## src/rtl/pkt_id_pkg.sv

```systemverilog
// pkt_id_pkg: shared byte-class codes, sync-header codes, framer state and buffer entry types.
package pkt_id_pkg;

    // One-hot byte class codes from the byte checker; 0 means idle/skip.
    localparam logic [5:0] T_STP       = 6'b000001;
    localparam logic [5:0] T_SDP       = 6'b000010;
    localparam logic [5:0] T_TLP_DATA  = 6'b000100;
    localparam logic [5:0] T_DLLP_DATA = 6'b001000;
    localparam logic [5:0] T_END       = 6'b010000;
    localparam logic [5:0] T_EDB       = 6'b100000;

    // Gen3 block sync headers (data block / ordered-set block).
    localparam logic [1:0] SYNC_DATA   = 2'b10;
    localparam logic [1:0] SYNC_ORDSET = 2'b01;

    typedef enum logic [1:0] {IDLE, IN_TLP, IN_DLLP, DISCARD} state_e;

    typedef struct packed {
        logic       sop;
        logic       eop;
        logic       is_dllp;
        logic [7:0] data;
    } entry_t;

endpackage

```

## src/rtl/commit_fifo.sv

```systemverilog
// commit_fifo: byte buffer whose read side only sees bytes up to the commit pointer.
// Ports:
//   clk, rst_n     clock, asynchronous active-low reset
//   wr_en_i        write wr_entry_i at wr_ptr
//   commit_i       publish everything written so far (including a same-cycle write)
//   rewind_i       discard uncommitted bytes (wr_ptr <- commit_ptr)
//   rd_en_i        consumer pops the entry at rd_ptr when valid_o
//   rd_entry_o     entry at rd_ptr
//   full_o         DEPTH entries between rd_ptr and wr_ptr
//   valid_o        committed, unread data present
module commit_fifo
    import pkt_id_pkg::*;
#(
    parameter int DEPTH = 64
) (
    input  logic   clk,
    input  logic   rst_n,
    input  logic   wr_en_i,
    input  entry_t wr_entry_i,
    input  logic   commit_i,
    input  logic   rewind_i,
    input  logic   rd_en_i,
    output entry_t rd_entry_o,
    output logic   full_o,
    output logic   valid_o
);
    localparam int AW = $clog2(DEPTH);

    logic [AW:0] wr_q, commit_q, rd_q;
    entry_t      mem_q [DEPTH];

    always_ff @(posedge clk)
        if (wr_en_i) mem_q[wr_q[AW-1:0]] <= wr_entry_i;

    always_ff @(posedge clk or negedge rst_n) begin
        if (!rst_n) begin
            wr_q     <= '0;
            commit_q <= '0;
            rd_q     <= '0;
        end else begin
            if (wr_en_i) wr_q <= wr_q + (AW+1)'(1);
            else if (rewind_i) wr_q <= commit_q;
            if (commit_i) commit_q <= wr_q + {{AW{1'b0}}, wr_en_i};
            if (rd_en_i && valid_o) rd_q <= rd_q + (AW+1)'(1);
        end
    end

    assign full_o     = (wr_q - rd_q) == (AW+1)'(DEPTH);
    assign valid_o    = rd_q != commit_q;
    assign rd_entry_o = mem_q[rd_q[AW-1:0]];

endmodule

```

## src/rtl/pkt_framer_buffer.sv

```systemverilog
// pkt_framer_buffer: frames TLP/DLLP packets from the classified byte stream and releases them after a good END.
// Ports:
//   clk, rst_n                 clock, asynchronous active-low reset
//   in_valid, in_data, in_type classified byte input
//   out_valid, out_ready       output handshake
//   out_data, out_sop, out_eop, out_is_dllp  committed packet bytes
//   drop_pulse                 packet discarded
//   overflow_pulse             packet discarded for full buffer or MAX_LEN
//   err_pulse                  stray byte outside a packet
module pkt_framer_buffer
    import pkt_id_pkg::*;
#(
    parameter int DEPTH    = 64,
    parameter int MAX_LEN  = 48,
    parameter int DLLP_LEN = 6
) (
    input  logic       clk,
    input  logic       rst_n,
    input  logic       in_valid,
    input  logic [7:0] in_data,
    input  logic [5:0] in_type,
    output logic       out_valid,
    input  logic       out_ready,
    output logic [7:0] out_data,
    output logic       out_sop,
    output logic       out_eop,
    output logic       out_is_dllp,
    output logic       drop_pulse,
    output logic       overflow_pulse,
    output logic       err_pulse
);
    localparam int CW = $clog2(DEPTH) + 2;

    state_e        state_q, state_d;
    logic [CW-1:0] cnt_q, cnt_d;
    logic [7:0]    stg_q, stg_d;
    logic          drop_q, drop_d, ovf_q, ovf_d, err_q, err_d;
    logic          wr_en, commit, rewind, eop_w, full, fifo_valid;
    logic          in_pkt, is_start, data_ok, tlp_too_long, end_ok;
    entry_t        rd_entry;

    assign in_pkt       = (state_q == IN_TLP) || (state_q == IN_DLLP);
    assign is_start     = (in_type == T_STP) || (in_type == T_SDP);
    assign data_ok      = (state_q == IN_TLP) ? (in_type == T_TLP_DATA) : (in_type == T_DLLP_DATA);
    assign tlp_too_long = (state_q == IN_TLP) && (cnt_q >= CW'(MAX_LEN));
    assign end_ok       = (in_type == T_END) && (cnt_q != '0) &&
                          ((state_q == IN_TLP) || (cnt_q == CW'(DLLP_LEN)));

    // The byte in stg_q is the newest payload byte; it is only written once the
    // next data byte or END arrives, so END can tag it with eop. cnt_q==1 at
    // write time means the staged byte is the packet's first.
    always_comb begin
        state_d = state_q;
        cnt_d   = cnt_q;
        stg_d   = stg_q;
        wr_en   = 1'b0;
        commit  = 1'b0;
        eop_w   = 1'b0;
        rewind  = 1'b0;
        drop_d  = 1'b0;
        ovf_d   = 1'b0;
        err_d   = 1'b0;
        if (in_valid) begin
            if (is_start) begin
                rewind  = in_pkt;
                drop_d  = in_pkt;
                state_d = (in_type == T_STP) ? IN_TLP : IN_DLLP;
                cnt_d   = '0;
            end else if (state_q == IDLE) begin
                err_d = in_type inside {T_TLP_DATA, T_DLLP_DATA, T_END, T_EDB};
            end else if (state_q == DISCARD) begin
                if (in_type inside {T_END, T_EDB}) state_d = IDLE;
            end else if (data_ok) begin
                if (tlp_too_long || (cnt_q != '0 && full)) begin
                    ovf_d = 1'b1;
                end else begin
                    wr_en = cnt_q != '0;
                    stg_d = in_data;
                    cnt_d = cnt_q + CW'(1);
                end
            end else if (end_ok) begin
                if (full) begin
                    ovf_d = 1'b1;
                end else begin
                    wr_en   = 1'b1;
                    eop_w   = 1'b1;
                    commit  = 1'b1;
                    state_d = IDLE;
                end
            end else if (in_type != '0) begin
                drop_d  = 1'b1;
                rewind  = 1'b1;
                state_d = IDLE;
            end
            if (ovf_d) begin
                drop_d  = 1'b1;
                rewind  = 1'b1;
                state_d = DISCARD;
            end
            if (rewind) begin
                stg_d = '0;
                cnt_d = '0;
            end
        end
    end

    always_ff @(posedge clk or negedge rst_n) begin
        if (!rst_n) begin
            state_q <= IDLE;
            cnt_q   <= '0;
            stg_q   <= '0;
            drop_q  <= 1'b0;
            ovf_q   <= 1'b0;
            err_q   <= 1'b0;
        end else begin
            state_q <= state_d;
            cnt_q   <= cnt_d;
            stg_q   <= stg_d;
            drop_q  <= drop_d;
            ovf_q   <= ovf_d;
            err_q   <= err_d;
        end
    end

    commit_fifo #(.DEPTH(DEPTH)) u_fifo (
        .clk       (clk),
        .rst_n     (rst_n),
        .wr_en_i   (wr_en),
        .wr_entry_i('{sop: cnt_q == CW'(1), eop: eop_w, is_dllp: state_q == IN_DLLP, data: stg_q}),
        .commit_i  (commit),
        .rewind_i  (rewind),
        .rd_en_i   (out_ready),
        .rd_entry_o(rd_entry),
        .full_o    (full),
        .valid_o   (fifo_valid)
    );

    // Memory is not reset, so fields are forced to 0 whenever nothing is committed.
    assign out_valid      = fifo_valid;
    assign out_data       = fifo_valid ? rd_entry.data : '0;
    assign out_sop        = fifo_valid & rd_entry.sop;
    assign out_eop        = fifo_valid & rd_entry.eop;
    assign out_is_dllp    = fifo_valid & rd_entry.is_dllp;
    assign drop_pulse     = drop_q;
    assign overflow_pulse = ovf_q;
    assign err_pulse      = err_q;

endmodule

```

## config.mk

```make
export PLATFORM = ihp-sg13g2
export DESIGN_NAME = pkt_framer_buffer
export DESIGN_NICKNAME = d
export VERILOG_FILES = /design/src/rtl/pkt_id_pkg.sv /design/src/rtl/commit_fifo.sv /design/src/rtl/pkt_framer_buffer.sv
export SDC_FILE = /design/constraint.sdc
export NUM_CORES = 1
export LEC_CHECK = 0
export BUFFER_PORTS_ARGS = -buffer_cell sg13g2_buf_4
export CAP_MARGIN = 10
export CORE_MARGIN = 22
export CORE_UTILIZATION = 60
export CTS_BUF_LIST = sg13g2_buf_8
export CTS_CLUSTER_DIAMETER = 120
export DETAILED_ROUTE_END_ITERATION = 6
export GPL_TIMING_DRIVEN = 0
export PLACE_DENSITY = 0.8
export SLEW_MARGIN = 5
export SYNTH_ARGS = -nofsm -noshare
export SYNTH_HDL_FRONTEND = slang
export SYNTH_SLANG_ARGS = --single-unit
```

## constraint.sdc

```tcl
create_clock -name clk -period 2.1 [get_ports clk]
set_input_delay 0.315 -clock clk [delete_from_list [all_inputs] [get_ports clk]]
set_output_delay 0.315 -clock clk [all_outputs]
set_load 0.05 [all_outputs]
```

## Yosys cells after proc, flatten, opt, wreduce, memory -nomap -nowiden

Memory sizes are Yosys's and may differ from the RTL's.
Index checks and enable logic that the tools add are counted.

| storage, ports and cells | value |
|---|---|
| register bits after elaboration | 42 |
| memory bits (writable) | 704 |
| input bits | 18 |
| output and inout bits | 15 |
| memories kept | 1 |

Memory list:

| memory | depth | width | read ports | clocked after Yosys merged registers in | wr ports | RTL line | RTL |
|---|---|---|---|---|---|---|---|
| u_fifo.mem_q | 64 | 11 | 1 | 0 | 1 | commit_fifo.sv:30 | `entry_t mem_q [DEPTH];` |

| operators by class | value |
|---|---|
| add/subtract/negate cells | 5 |
| order comparisons | 1 |
| equality and inequality tests | 24 |
| mux-type cells | 63 |
| bitwise logic cells | 3 |
| reduce and logical (&&, ||, !) cells | 21 |

Operators with widths:

| operator | number |
|---|---|
| $mux W8 | 13 |
| $mux W1 | 38 |
| $mux W2 | 10 |
| $add A7 B1 Y7 const B | 2 |
| $mux W7 | 2 |
| $ne A3 B2 Y1 const B | 4 |
| $reduce_and A6 Y1 | 2 |
| $add A8 B1 Y8 const B | 1 |
| $eq A8 B1 Y1 const B | 1 |
| $eq A8 B3 Y1 const B | 1 |
| $ge A8 B6 Y1 const B | 1 |
| $ne A2 B1 Y1 const B | 4 |
| $ne A4 B2 Y1 const B | 2 |
| $reduce_bool A8 Y1 | 1 |
| $add A7 B1 Y7 | 1 |
| $eq A7 B7 Y1 const B | 1 |
| $ne A7 B7 Y1 | 1 |
| $sub A7 B7 Y7 | 1 |
| $eq A6 B1 Y1 const B | 1 |
| $eq A6 B2 Y1 const B | 1 |
| $eq A6 B3 Y1 const B | 1 |
| $eq A6 B4 Y1 const B | 1 |
| $eq A6 B5 Y1 const B | 1 |
| $eq A6 B6 Y1 const B | 1 |
| other kinds (13) | 25 |

## Logic depth before layout (Yosys ltp)

Gate-level depths: netlist (run 1).

| logic depth | value |
|---|---|
| word-level depth | 15 |
| depth in mapped cells | 14 |

## Hierarchy

A second synthesis (run 1) with hierarchy kept.

| unflattened totals | value |
|---|---|
| cell total of the unflattened synthesis | 2428 |
| area, all modules | 65818.1 µm² |

By module, submodules not included:

| module | times used | cells an instance | area each (µm²) |
|---|---|---|---|
| commit_fifo | 1 | 2242 | 63216.6 |
| pkt_framer_buffer | 1 | 186 | 2601.5 |

## Worst setup path after synthesis (run 1)

OpenSTA, ideal clock, no wires.

| path | value |
|---|---|
| kind | reg-to-output |
| start point | register u_fifo.rd_q[0] |
| end point | output out_data[1] |
| arrival time | 1.489 ns |
| data required time | 1.785 ns |
| setup slack | 0.296 ns |
| stages on the path, launching flop included | 9 |
| path buffers | 3 |
| cells stage by stage | dfrbpq_1 > buf_2 > buf_2 > buf_2 > mux4_1 > mux4_1 > mux2_1 > a22oi_1 > inv_1 |

| between the ends | value |
|---|---|
| longest elaborated chain between the ends | 2 |

Ends and longest elaborated chain:

| element | RTL line | RTL |
|---|---|---|
| start: declaration | commit_fifo.sv:29 | `logic [AW:0] wr_q, commit_q, rd_q;` |
| start signal: assignment | commit_fifo.sv:44 | `if (rd_en_i && valid_o) rd_q <= rd_q + (AW+1)'(1);` |
| $mem_v2 Z64 W11 or $ne A7 B7 Y1 (tied branches) | -- |  |
| $mux W8 (*) | pkt_framer_buffer.sv:140 | `assign out_data = fifo_valid ? rd_entry.data : '0;` |
| end: declaration | pkt_framer_buffer.sv:24 | `output logic [7:0] out_data,` |

Every way passes the cells marked *; elsewhere a longest branch is shown, timed or not.

## Final worst setup path (run 1)

| path | value |
|---|---|
| start point | register u_fifo.rd_q[0] |
| end point | output out_data[7] |

The elaborated chain is that of the path after synthesis.

==> results of run 1 <==
[power by group through the flow]
stage               combinational, W  sequential (W)  clock (W)
global route                 0.00962          0.0193    0.00795
finish                       0.00955          0.0193    0.00758
global placement             0.00762          0.0195          0
floorplan                    0.00598          0.0195          0
CTS                          0.00919          0.0193    0.00747
detailed placement           0.00812          0.0195          0
[layout by cell type (no fill, tap or decap), types with 6 or more instances in the layout]
cell,netlist,routed
o21ai_1,72,72
mux2_1,683,682
xor2_1,11,11
nor2b_1,14,13
buf_8,67,267
mux4_1,220,220
buf_16,6,39
a21oi_1,8,7
inv_1,31,28
buf_4,25,102
buf_2,77,82
nand3_1,29,29
nor2_2,9,10
nand2_1,87,87
and2_1,14,12
nand2b_1,9,8
tiehi,1,704
nor2_1,40,39
a221oi_1,6,6
a22oi_1,28,28
dfrbpq_1,746,742
buf_1,127,255
xnor2_1,17,17
nor3_2,41,41
[timing repair]
item / 4_1_cts / 5_1_grt
pin swaps: 46 / 25
gates cloned: 0 / 0
hold buffers: 0 / 1
endpoints found under the hold margin: 0 / 1
setup buffers: 67 / 35
resized for setup: 408 / 67
endpoints found under the setup margin: 702 / 535
[path summary, 6_finish.rpt]
path | start | cells past startpoint | end
max | u_fifo.rd_q[0] | 10 | out_data[7]
min | in_data[7] | 3 | stg_q[7]
max reg2reg | u_fifo.rd_q[0] | 18 | u_fifo.mem_q[28][1]
min reg2reg | u_fifo.mem_q[38][8] | 2 | u_fifo.mem_q[38][8]
max in group asynchronous | rst_n | 6 | u_fifo.wr_q[3]
min in group asynchronous | rst_n | 2 | stg_q[5]
[layer usage]
metal   track usage [%]  vias to the layer above  part of all wire [%]
Metal4             1.76                      106                   7.4
Metal1                -                    11200                     -
Metal2             35.2                    11900                    46
Metal5            0.432                        -                   1.2
Metal3             26.1                     1283                    46
[kinds of logic (layout without fill, tap and decap cells)]
kind of cell / after synthesis / in the layout
compound gates: 119 / 119
xor+xnor: 28 / 28
buf+inv: 333 / 778
flops: 746 / 746
mux: 903 / 903
other cells: 1 / 705
simple gates: 276 / 276
[state kept, by name, indices dropped and copies added (netlist names), 2 cells and up]
signal           cells
u_fifo.commit_q      7
state_q              2
stg_q                8
cnt_q                8
u_fifo.wr_q          7
u_fifo.mem_q       704
u_fifo.rd_q          7
[layout make-up]
class / instances / share of cell area [%]
plain buffers: 298 / 5.35
tie cells: 704 / 6.46
flip-flops and latches: 746 / 46.2
diodes: 1 / 0.00688
clock inverters: 1 / 0.0229
clock buffers: 113 / 3.37
inverters: 31 / 0.220
multi-input cells: 1326 / 31.7
repair buffers: 335 / 6.65
[per-stage QoR]
step / TNS (ns) / power (W) / hold WS, ns / instances / setup slack (ns)
2_1_floorplan: 0 / 0.0255 / 0.262 / 3109 / 0.296
4_1_cts: -7.94 / 0.0360 / 0.0200 / 3524 / -0.374
6_report: -20.06 / 0.0364 / 0.0882 / 3555 / -0.366
3_3_place_gp: -3.54 / 0.0271 / 0.271 / 3135 / -0.406
5_1_grt: -26.59 / 0.0369 / 0.0347 / 3555 / -0.475
3_5_place_dp: -427.34 / 0.0276 / 0.276 / 3350 / -1.17
[cell usage after synthesis]
| cell | number | area share, % |
|---|---|---|
| mux2_1 | 683 | 19 |
| inv_1 | 31 | 0.26 |
| a21o_2 | 1 | 0.022 |
| dfrbpq_1 | 746 | 56 |
| or3_1 | 1 | 0.019 |
| nor2b_2 | 1 | 0.019 |
| nand2b_1 | 9 | 0.12 |
| and3_1 | 5 | 0.097 |
| a221oi_1 | 6 | 0.13 |
| nor4_2 | 3 | 0.10 |
| a21oi_1 | 8 | 0.11 |
| nor2b_1 | 14 | 0.19 |
| buf_16 | 6 | 0.41 |
| xnor2_1 | 17 | 0.38 |
| mux4_1 | 220 | 13 |
| nand2_2 | 2 | 0.033 |
| nor4_1 | 4 | 0.066 |
| nand2_1 | 87 | 0.96 |
| nor2_2 | 9 | 0.15 |
| nand3_1 | 29 | 0.40 |
| and4_1 | 3 | 0.066 |
| xor2_1 | 11 | 0.24 |
| a22oi_1 | 28 | 0.46 |
| buf_8 | 67 | 2.4 |
| buf_1 | 127 | 1.4 |
| nand4_1 | 5 | 0.083 |
| a21o_1 | 4 | 0.077 |
| buf_2 | 77 | 1.1 |
| nor2_1 | 40 | 0.44 |
| nor3_2 | 41 | 1.0 |
| nand3b_1 | 2 | 0.039 |
| o21ai_1 | 72 | 1.0 |
| nor3_1 | 3 | 0.041 |
| and2_1 | 14 | 0.19 |
| or2_1 | 4 | 0.055 |
| tiehi | 1 | 0.011 |
| buf_4 | 25 | 0.55 |
[worst min-delay path: stages]
cell and delay (ns):
buf_4 0.06, a22oi_1 0.06, inv_1 0.03
==> impl_metrics.env, run 1 <==
export IMPL_status="finished with violations"
export IMPL_violations="max-fanout violations, negative setup slack"
export IMPL_die_x_um=375
export IMPL_power_internal_w=0.0291
export IMPL_routedWlPerCell_um=49.0
export IMPL_synth_simple_area_share_pct=4.11
export IMPL_synth_comb_area_leader="multiplexers"
export IMPL_drv_fanout=1
export IMPL_pwr_share_seq_pct=53.0
export IMPL_path_common_cell="buf_8"
export IMPL_dr_pass1_iters=6
export IMPL_synth_seq_cells=746
export IMPL_ys_types=37
export IMPL_start_util_pct=60.4
export IMPL_synth_area_mux_share_pct=31.7
export IMPL_endpoint_kind="output port"
export IMPL_cts_clk_slew_worst_paths_ns=0.04
export IMPL_crit_slowest_cell="mux4_1"
export IMPL_critical_path_top_delay_family="multiplexers"
export IMPL_p_leak_nw=2500
export IMPL_crit_buf_inv=6
export IMPL_ys_warn_count=1
export IMPL_syn_avg_cell_area_um2=27.3
export IMPL_syn_area_um2=65600
export IMPL_period_needed_ns=2.47
export IMPL_ant_nets=0
export IMPL_grt_start_max_net_pins=17
export IMPL_antenna_found_initial=2
export IMPL_synth_compound_area_share_pct=1.80
export IMPL_path_cells="buf_8, buf_8, buf_4, buf_16, mux4_1, mux4_1, mux2_1, a22oi_1, inv_1, buf_8"
export IMPL_r2r_slack_ns=-0.23
export IMPL_regArea_um2=36600
export IMPL_wl_metal3_um=79300
export IMPL_grt_pass1_vias=24300
export IMPL_rows=87
export IMPL_place_area_um2=72700
export IMPL_port_buffers=26
export IMPL_cp_arrival_ns=2.15
export IMPL_synthCells=2406
export IMPL_switching_share_pct=20.2
export IMPL_critPathMaxStageDelay_ns=0.27
export IMPL_worst_setup_path_start_kind="flip-flop"
export IMPL_drc_errors=0
export IMPL_core_um2=109000
export IMPL_hold_class="input port to flip-flop"
export IMPL_cts_sinks=746
export IMPL_comb_power_share_pct=26.2
export IMPL_routabilityCongestion=0.515
export IMPL_pwr_share_clk_pct=20.8
export IMPL_nFillCells=4055
export IMPL_routed_wl_um=174000
export IMPL_finalCritPeriodShare_pct=117
export IMPL_area_growth_pct=20.6
export IMPL_final_nets=3571
export IMPL_power_density_nw_per_um2=460
export IMPL_routed_via_count=24500
export IMPL_fin_skew_ns=0.0154
export IMPL_critPathMaxFanout=8
export IMPL_grt_usage_pct=15.6
export IMPL_cts_inserted_buffers=111
export IMPL_p_sw_w=0.00735
export IMPL_worstSkewPairLatency_ns=0.41
export IMPL_multi_input_area_um2=25100
export IMPL_peakVddDrop_mv=13.5
export IMPL_grt_overflow=0
export IMPL_fmax_mhz=406
export IMPL_postLayoutCoreUtil_pct=72.8
export IMPL_finalSetupViolCount=164
export IMPL_drv_cap=0
export IMPL_layout_drive_gt1_share_pct=15.8
export IMPL_drtIter0Drc=2168
export IMPL_critPathKind="flip-flop to output port"
export IMPL_final_cell_area_um2=79100
export IMPL_required_ns=1.78
export IMPL_dieArea_um2=140000
export IMPL_worstMarginPinSlew_ns=0.470
export IMPL_finalHoldViolations=0
export IMPL_grt_pass1_wl_um=235000
export IMPL_place_hpwl_um=136000
export IMPL_cts_tree="built"
export IMPL_yosysSeqAreaShare_pct=55.7
export IMPL_htreeDepth=4
export IMPL_synth_xor_area_share_pct=0.619
export IMPL_routed_via_density=6.88
export IMPL_die_y_um=375
export IMPL_clock_path_buffers=3
export IMPL_rsz0062_at_grt="true"
export IMPL_taps=0
export IMPL_metal4WireLength_um=12800
export IMPL_cts_root_buffer="buf_8"
export IMPL_metal2_length_um=79900
export IMPL_max_slew_margin_rel_pct=81.2
export IMPL_maxSlewViolCount=0
export IMPL_num_io_pins=33
export IMPL_setup_slack_ns=-0.366
Note: power is estimated with default switching activity, not from simulation.
==> run 2: changes to the inputs <==
PLACE_DENSITY = 0.83   (was 0.8)
==> run 2 against run 1 <==
Against the previous run: non-clock buffer count grew 2; largest power group unchanged; final cell count is essentially flat; the flow still finishes with violations (max-fanout violations, negative setup slack); critical endpoint is now out_data[0]; power grew 1.0%; clock power grew 0.7%; critical path depth is the same.
==> impl_metrics.env, run 2 (synthesized netlist as in run 1, its figures left out) <==
export IMPL_status="finished with violations"
export IMPL_violations="max-fanout violations, negative setup slack"
export IMPL_place_hpwl_um=135000
export IMPL_largest_reg_flops=704
export IMPL_critical_path_top_delay_family="multiplexers"
export IMPL_grt_pass1_vias=25100
export IMPL_clock_path_buffers=3
export IMPL_antenna_found_initial=1
export IMPL_drv_fanout=1
export IMPL_path_common_cell="buf_8"
export IMPL_rr_worst_depth=16
export IMPL_critPathMaxFanout=8
export IMPL_crit_buf_inv=6
export IMPL_die_x_um=375
export IMPL_dr_pass1_iters=5
export IMPL_grt_pass1_wl_um=242000
export IMPL_grt_overflow=0
export IMPL_cts_tree="built"
export IMPL_cts_sinks=746
export IMPL_core_um2=109000
export IMPL_worstSkewPairLatency_ns=0.42
export IMPL_hold_class="input port to flip-flop"
export IMPL_r2r_end="u_fifo.mem_q[48][1]"
export IMPL_cp_arrival_ns=2.18
export IMPL_r2r_slack_ns=0.01
export IMPL_finalHoldViolations=0
export IMPL_finalSetupViolCount=11
export IMPL_routed_via_count=25100
export IMPL_path_cells="buf_8, buf_8, buf_8, buf_8, mux4_1, mux4_1, mux2_1, a22oi_1, inv_1, buf_8"
export IMPL_critPathMaxStageDelay_ns=0.29
export IMPL_ant_nets=0
export IMPL_worstMarginPinSlew_ns=0.504
export IMPL_drc_errors=0
export IMPL_grt_usage_pct=16.0
export IMPL_critPathKind="flip-flop to output port"
export IMPL_dieArea_um2=140000
export IMPL_period_needed_ns=2.49
export IMPL_r2r_start="u_fifo.rd_q[0]"
export IMPL_routedWlPerCell_um=50.2
export IMPL_rsz0062_at_grt="true"
export IMPL_drv_cap=0
export IMPL_layout_drive_gt1_share_pct=16.1
export IMPL_most_common_layout_cells="dfrbpq_1, tiehi, mux2_1"
export IMPL_holdPathEnd="err_pulse"
export IMPL_routed_via_density=7.06
export IMPL_worst_setup_path_start_kind="flip-flop"
export IMPL_cts_inserted_buffers=111
export IMPL_taps=0
export IMPL_area_growth_pct=21.4
export IMPL_start_util_pct=60.4
export IMPL_drtIter0Drc=2671
export IMPL_crit_slowest_cell="mux4_1"
export IMPL_final_nets=3573
export IMPL_cp_num_cells=10
export IMPL_mostFrequentLayoutCell="dfrbpq_1"
export IMPL_n_antenna_cell=0
export IMPL_cts_root_buffer="buf_8"
export IMPL_power_density_nw_per_um2=462
export IMPL_required_ns=1.78
export IMPL_p_leak_nw=2500
export IMPL_endpoint_kind="output port"
export IMPL_die_y_um=375
export IMPL_routabilityCongestion=0.510
export IMPL_postLayoutCoreUtil_pct=73.3
export IMPL_grt_start_max_net_pins=17
export IMPL_port_buffers=26
export IMPL_setup_slack_ns=-0.393
export IMPL_min_from="in_valid"
export IMPL_htreeDepth=4
export IMPL_finalCritPeriodShare_pct=119
export IMPL_max_slew_margin_rel_pct=79.9
export IMPL_hold_depth=2
export IMPL_fin_tns_setup_ns=-3.76
export IMPL_peakVddDrop_mv=8.88
export IMPL_maxSlewViolCount=0
export IMPL_num_io_pins=33
export IMPL_fin_skew_ns=0.0245
export IMPL_rows=87
export IMPL_fmax_mhz=401
export IMPL_cts_clk_slew_worst_paths_ns=0.04
export IMPL_routed_wl_um=178000
[run 2: cell types whose count changed in the layout (fill, tap and decap cells not counted), moves of 3 or more]
cell and change:
buf_4 -7, inv_2 -3, buf_16 +13, buf_1 -7, buf_8 +5, inv_1 +3
[run 2: metal layers]
| metal | up-vias | track usage, % | wire length [um] |
|---|---|---|---|
| Metal4 | 119 | 2.90 | 16900 |
| Metal5 | - | 0.416 | 2220 |
| Metal2 | 12200 | 36.3 | 81200 |
| Metal3 | 1538 | 25.6 | 78200 |
| Metal1 | 11200 | - | - |
[run 2: area by class of cell]
class	count	area [um^2]
flip-flops and latches	746	36600
tie cells	704	5110
inverters	31	169
clock inverters	1	18.1
fillers	3932	29000
clock buffers	113	2670
plain buffers	288	4260
multi-input cells	1326	25100
repair buffers	347	5770
[run 2: metrics by stage]
| stage | setup slack [ns] | instances | total power [W] | cell area [um^2] | hold WS, ns |
|---|---|---|---|---|---|
| finish | -0.393 | 3556 | 0.0368 | 79600 | 0.0716 |
| global route | -0.505 | 3556 | 0.0372 | 79600 | 0.0159 |
| CTS | -0.378 | 3522 | 0.0363 | 78700 | 0.0282 |
| detailed placement | -1.18 | 3350 | 0.0276 | 72700 | 0.279 |
| global placement | -0.379 | 3135 | 0.0270 | 71100 | 0.272 |
| floorplan | 0.296 | 3109 | 0.0255 | 70700 | 0.262 |
[run 2: worst max-delay path by stage]
stage | slack (ns) | start | end
after CTS | -0.38 | u_fifo.rd_q[0] | out_data[0]
after global placement | -0.38 | u_fifo.rd_q[1] | out_is_dllp
final | -0.39 | u_fifo.rd_q[0] | out_data[0]
after floorplan | 0.30 | u_fifo.rd_q[0] | out_data[1]
after global routing | -0.51 | u_fifo.rd_q[0] | out_data[0]
after detailed placement | -1.18 | state_q[0] | u_fifo.mem_q[46][2]
[run 2: power by group]
group	total, W	internal [W]	switching, W
sequential	0.0193	0.0193	0.0000386
clock	0.00763	0.00397	0.00366
combinational	0.00986	0.00612	0.00374
[run 2: repair_timing]
action                                  in CTS  in global routing
endpoints found under the setup margin     705                503
hold buffers                                 0                  0
endpoints found under the hold margin        0                  0
resized for setup                          439                 71
setup buffers                               71                 42
pin swaps                                   50                 25
==> run 3: changes to the inputs <==
MAX_ROUTING_LAYER = Metal4   (was default)
==> run 3 against run 2 <==
Against the previous run: the run still ends with max-fanout violations, negative setup slack unresolved; largest cell class unchanged; clock skew shrank 0.0044 ns; power grew 0.29%; die area is the same.
==> impl_metrics.env, run 3 (synthesized netlist as in run 1, its figures left out) <==
export IMPL_status="finished with violations"
export IMPL_violations="max-fanout violations, negative setup slack"
export IMPL_place_hpwl_um=135000
export IMPL_clock_path_buffers=3
export IMPL_final_nets=3572
export IMPL_maxSlewViolCount=0
export IMPL_routabilityCongestion=0.630
export IMPL_drc_errors=0
export IMPL_grt_pass1_vias=25300
export IMPL_p_leak_nw=2500
export IMPL_n_antenna_cell=0
export IMPL_setup_slack_ns=-0.449
export IMPL_cts_root_buffer="buf_8"
export IMPL_critPathMaxStageDelay_ns=0.32
export IMPL_cp_arrival_ns=2.23
export IMPL_cts_clk_slew_worst_paths_ns=0.04
export IMPL_comb_power_share_pct=27.0
export IMPL_area_growth_pct=21.7
export IMPL_pwr_share_seq_pct=52.3
export IMPL_ant_nets=0
export IMPL_required_ns=1.78
export IMPL_period_needed_ns=2.55
export IMPL_routedWlPerCell_um=51.3
export IMPL_grt_pass1_wl_um=243000
export IMPL_place_inst=3350
export IMPL_drv_fanout=1
export IMPL_port_buffers=26
export IMPL_routed_via_density=7.21
export IMPL_cts_sinks=746
export IMPL_peakVddDrop_mv=11.0
export IMPL_critical_path_top_delay_family="multiplexers"
export IMPL_critPathMaxFanout=8
export IMPL_pwr_share_clk_pct=20.7
export IMPL_regArea_um2=36600
export IMPL_place_area_um2=72700
export IMPL_die_y_um=375
export IMPL_routed_via_count=25600
export IMPL_taps=0
export IMPL_grt_usage_pct=22.1
export IMPL_htreeDepth=4
export IMPL_crit_buf_inv=5
export IMPL_largest_reg_flops=704
export IMPL_nFillCells=3892
export IMPL_grt_overflow=0
export IMPL_most_common_layout_cells="dfrbpq_1, tiehi, mux2_1"
export IMPL_power_density_nw_per_um2=462
export IMPL_finalHoldViolations=0
export IMPL_power_internal_w=0.0294
export IMPL_cts_tree="built"
export IMPL_max_slew_margin_rel_pct=80.7
export IMPL_p_sw_w=0.00753
export IMPL_switching_share_pct=20.4
export IMPL_dr_pass1_iters=5
export IMPL_critPathKind="flip-flop to output port"
export IMPL_grt_start_max_net_pins=17
export IMPL_hold_class="input port to flip-flop"
export IMPL_worst_setup_path_start_kind="flip-flop"
export IMPL_rows=87
export IMPL_rsz0062_at_grt="true"
export IMPL_total_power_w=0.0369
export IMPL_drtIter0Drc=2735
export IMPL_cts_inserted_buffers=111
export IMPL_num_io_pins=33
export IMPL_mostFrequentLayoutCell="dfrbpq_1"
export IMPL_path_cells="buf_4, buf_4, buf_8, mux4_1, mux4_1, mux2_1, a22oi_1, inv_1, buf_8"
export IMPL_endpoint_kind="output port"
export IMPL_worstSkewPairLatency_ns=0.41
export IMPL_fmax_mhz=392
export IMPL_core_um2=109000
export IMPL_layout_drive_gt1_share_pct=16.1
export IMPL_die_x_um=375
export IMPL_finalSetupViolCount=37
export IMPL_multi_input_area_um2=25100
export IMPL_start_util_pct=60.4
export IMPL_crit_slowest_cell="mux4_1"
export IMPL_final_cells=3555
export IMPL_final_cell_area_um2=79800
export IMPL_drv_cap=0
export IMPL_routed_wl_um=183000
export IMPL_finalCritPeriodShare_pct=121
export IMPL_fin_skew_ns=0.0202
export IMPL_worstMarginPinSlew_ns=0.484
export IMPL_dieArea_um2=140000
export IMPL_antenna_found_initial=0
-- run 3: layout make-up --
cell class              count  share of cell area [%]
flip-flops and latches    746                    45.8
multi-input cells        1326                    31.4
repair buffers            346                    7.45
tie cells                 704                    6.40
plain buffers             288                    5.34
clock buffers             113                    3.34
inverters                  31                   0.211
clock inverters             1                  0.0227
-- run 3: repair_timing --
action / 4_1_cts / 5_1_grt
endpoints found under the setup margin: 705 / 492
gates resized for setup: 439 / 83
setup buffers: 71 / 41
pin swaps: 50 / 38
hold endpoints to repair: 0 / 0
hold buffers: 0 / 0
-- run 3: path summary, 6_finish.rpt --
| kind | from | cells after the start | to | slack, ns |
|---|---|---|---|---|
| setup / recovery | u_fifo.rd_q[1] | 9 | out_data[0] | -0.45 |
| setup reg to reg | u_fifo.rd_q[0] | 17 | u_fifo.mem_q[28][3] | -0.10 |
| max in group asynchronous | rst_n | 6 | u_fifo.commit_q[3] | 0.61 |
| min in group asynchronous | rst_n | 2 | stg_q[6] | 0.35 |
| hold reg to reg | u_fifo.mem_q[37][9] | 2 | u_fifo.mem_q[37][9] | 0.29 |
| hold / removal | in_valid | 2 | err_pulse | 0.07 |
-- run 3: routing by layer --
metal / wire (um) / up-vias / share of wire (%) / global-route usage (%)
Metal5: 0 / - / 0 / -
Metal4: 16900 / 0 / 9.3 / 1.74
Metal1: - / 11200 / - / -
Metal2: 84500 / 12700 / 46 / 37.3
Metal3: 81100 / 1711 / 44 / 26.2
-- run 3: through the flow --
stage | utilization [%] | setup TNS [ns] | setup WS (ns) | hold WS, ns
after floorplan | - | 0 | 0.296 | 0.262
after global placement | 65.5 | -3.51 | -0.379 | 0.272
after detailed placement | 66.9 | -439.82 | -1.18 | 0.279
after CTS | 72.4 | -3.74 | -0.378 | 0.0282
after global routing | 73.5 | -10.51 | -0.506 | 0.0226
final | 73.5 | -5.10 | -0.449 | 0.0719
-- run 3: power groups by stage --
stage | Clock (W) | Combinational, W | Sequential, W
2_1_floorplan | 0 | 0.00598 | 0.0195
3_3_place_gp | 0 | 0.00754 | 0.0195
3_5_place_dp | 0 | 0.00807 | 0.0195
4_1_cts | 0.00744 | 0.00952 | 0.0193
5_1_grt | 0.00797 | 0.00998 | 0.0193
6_report | 0.00766 | 0.00995 | 0.0193
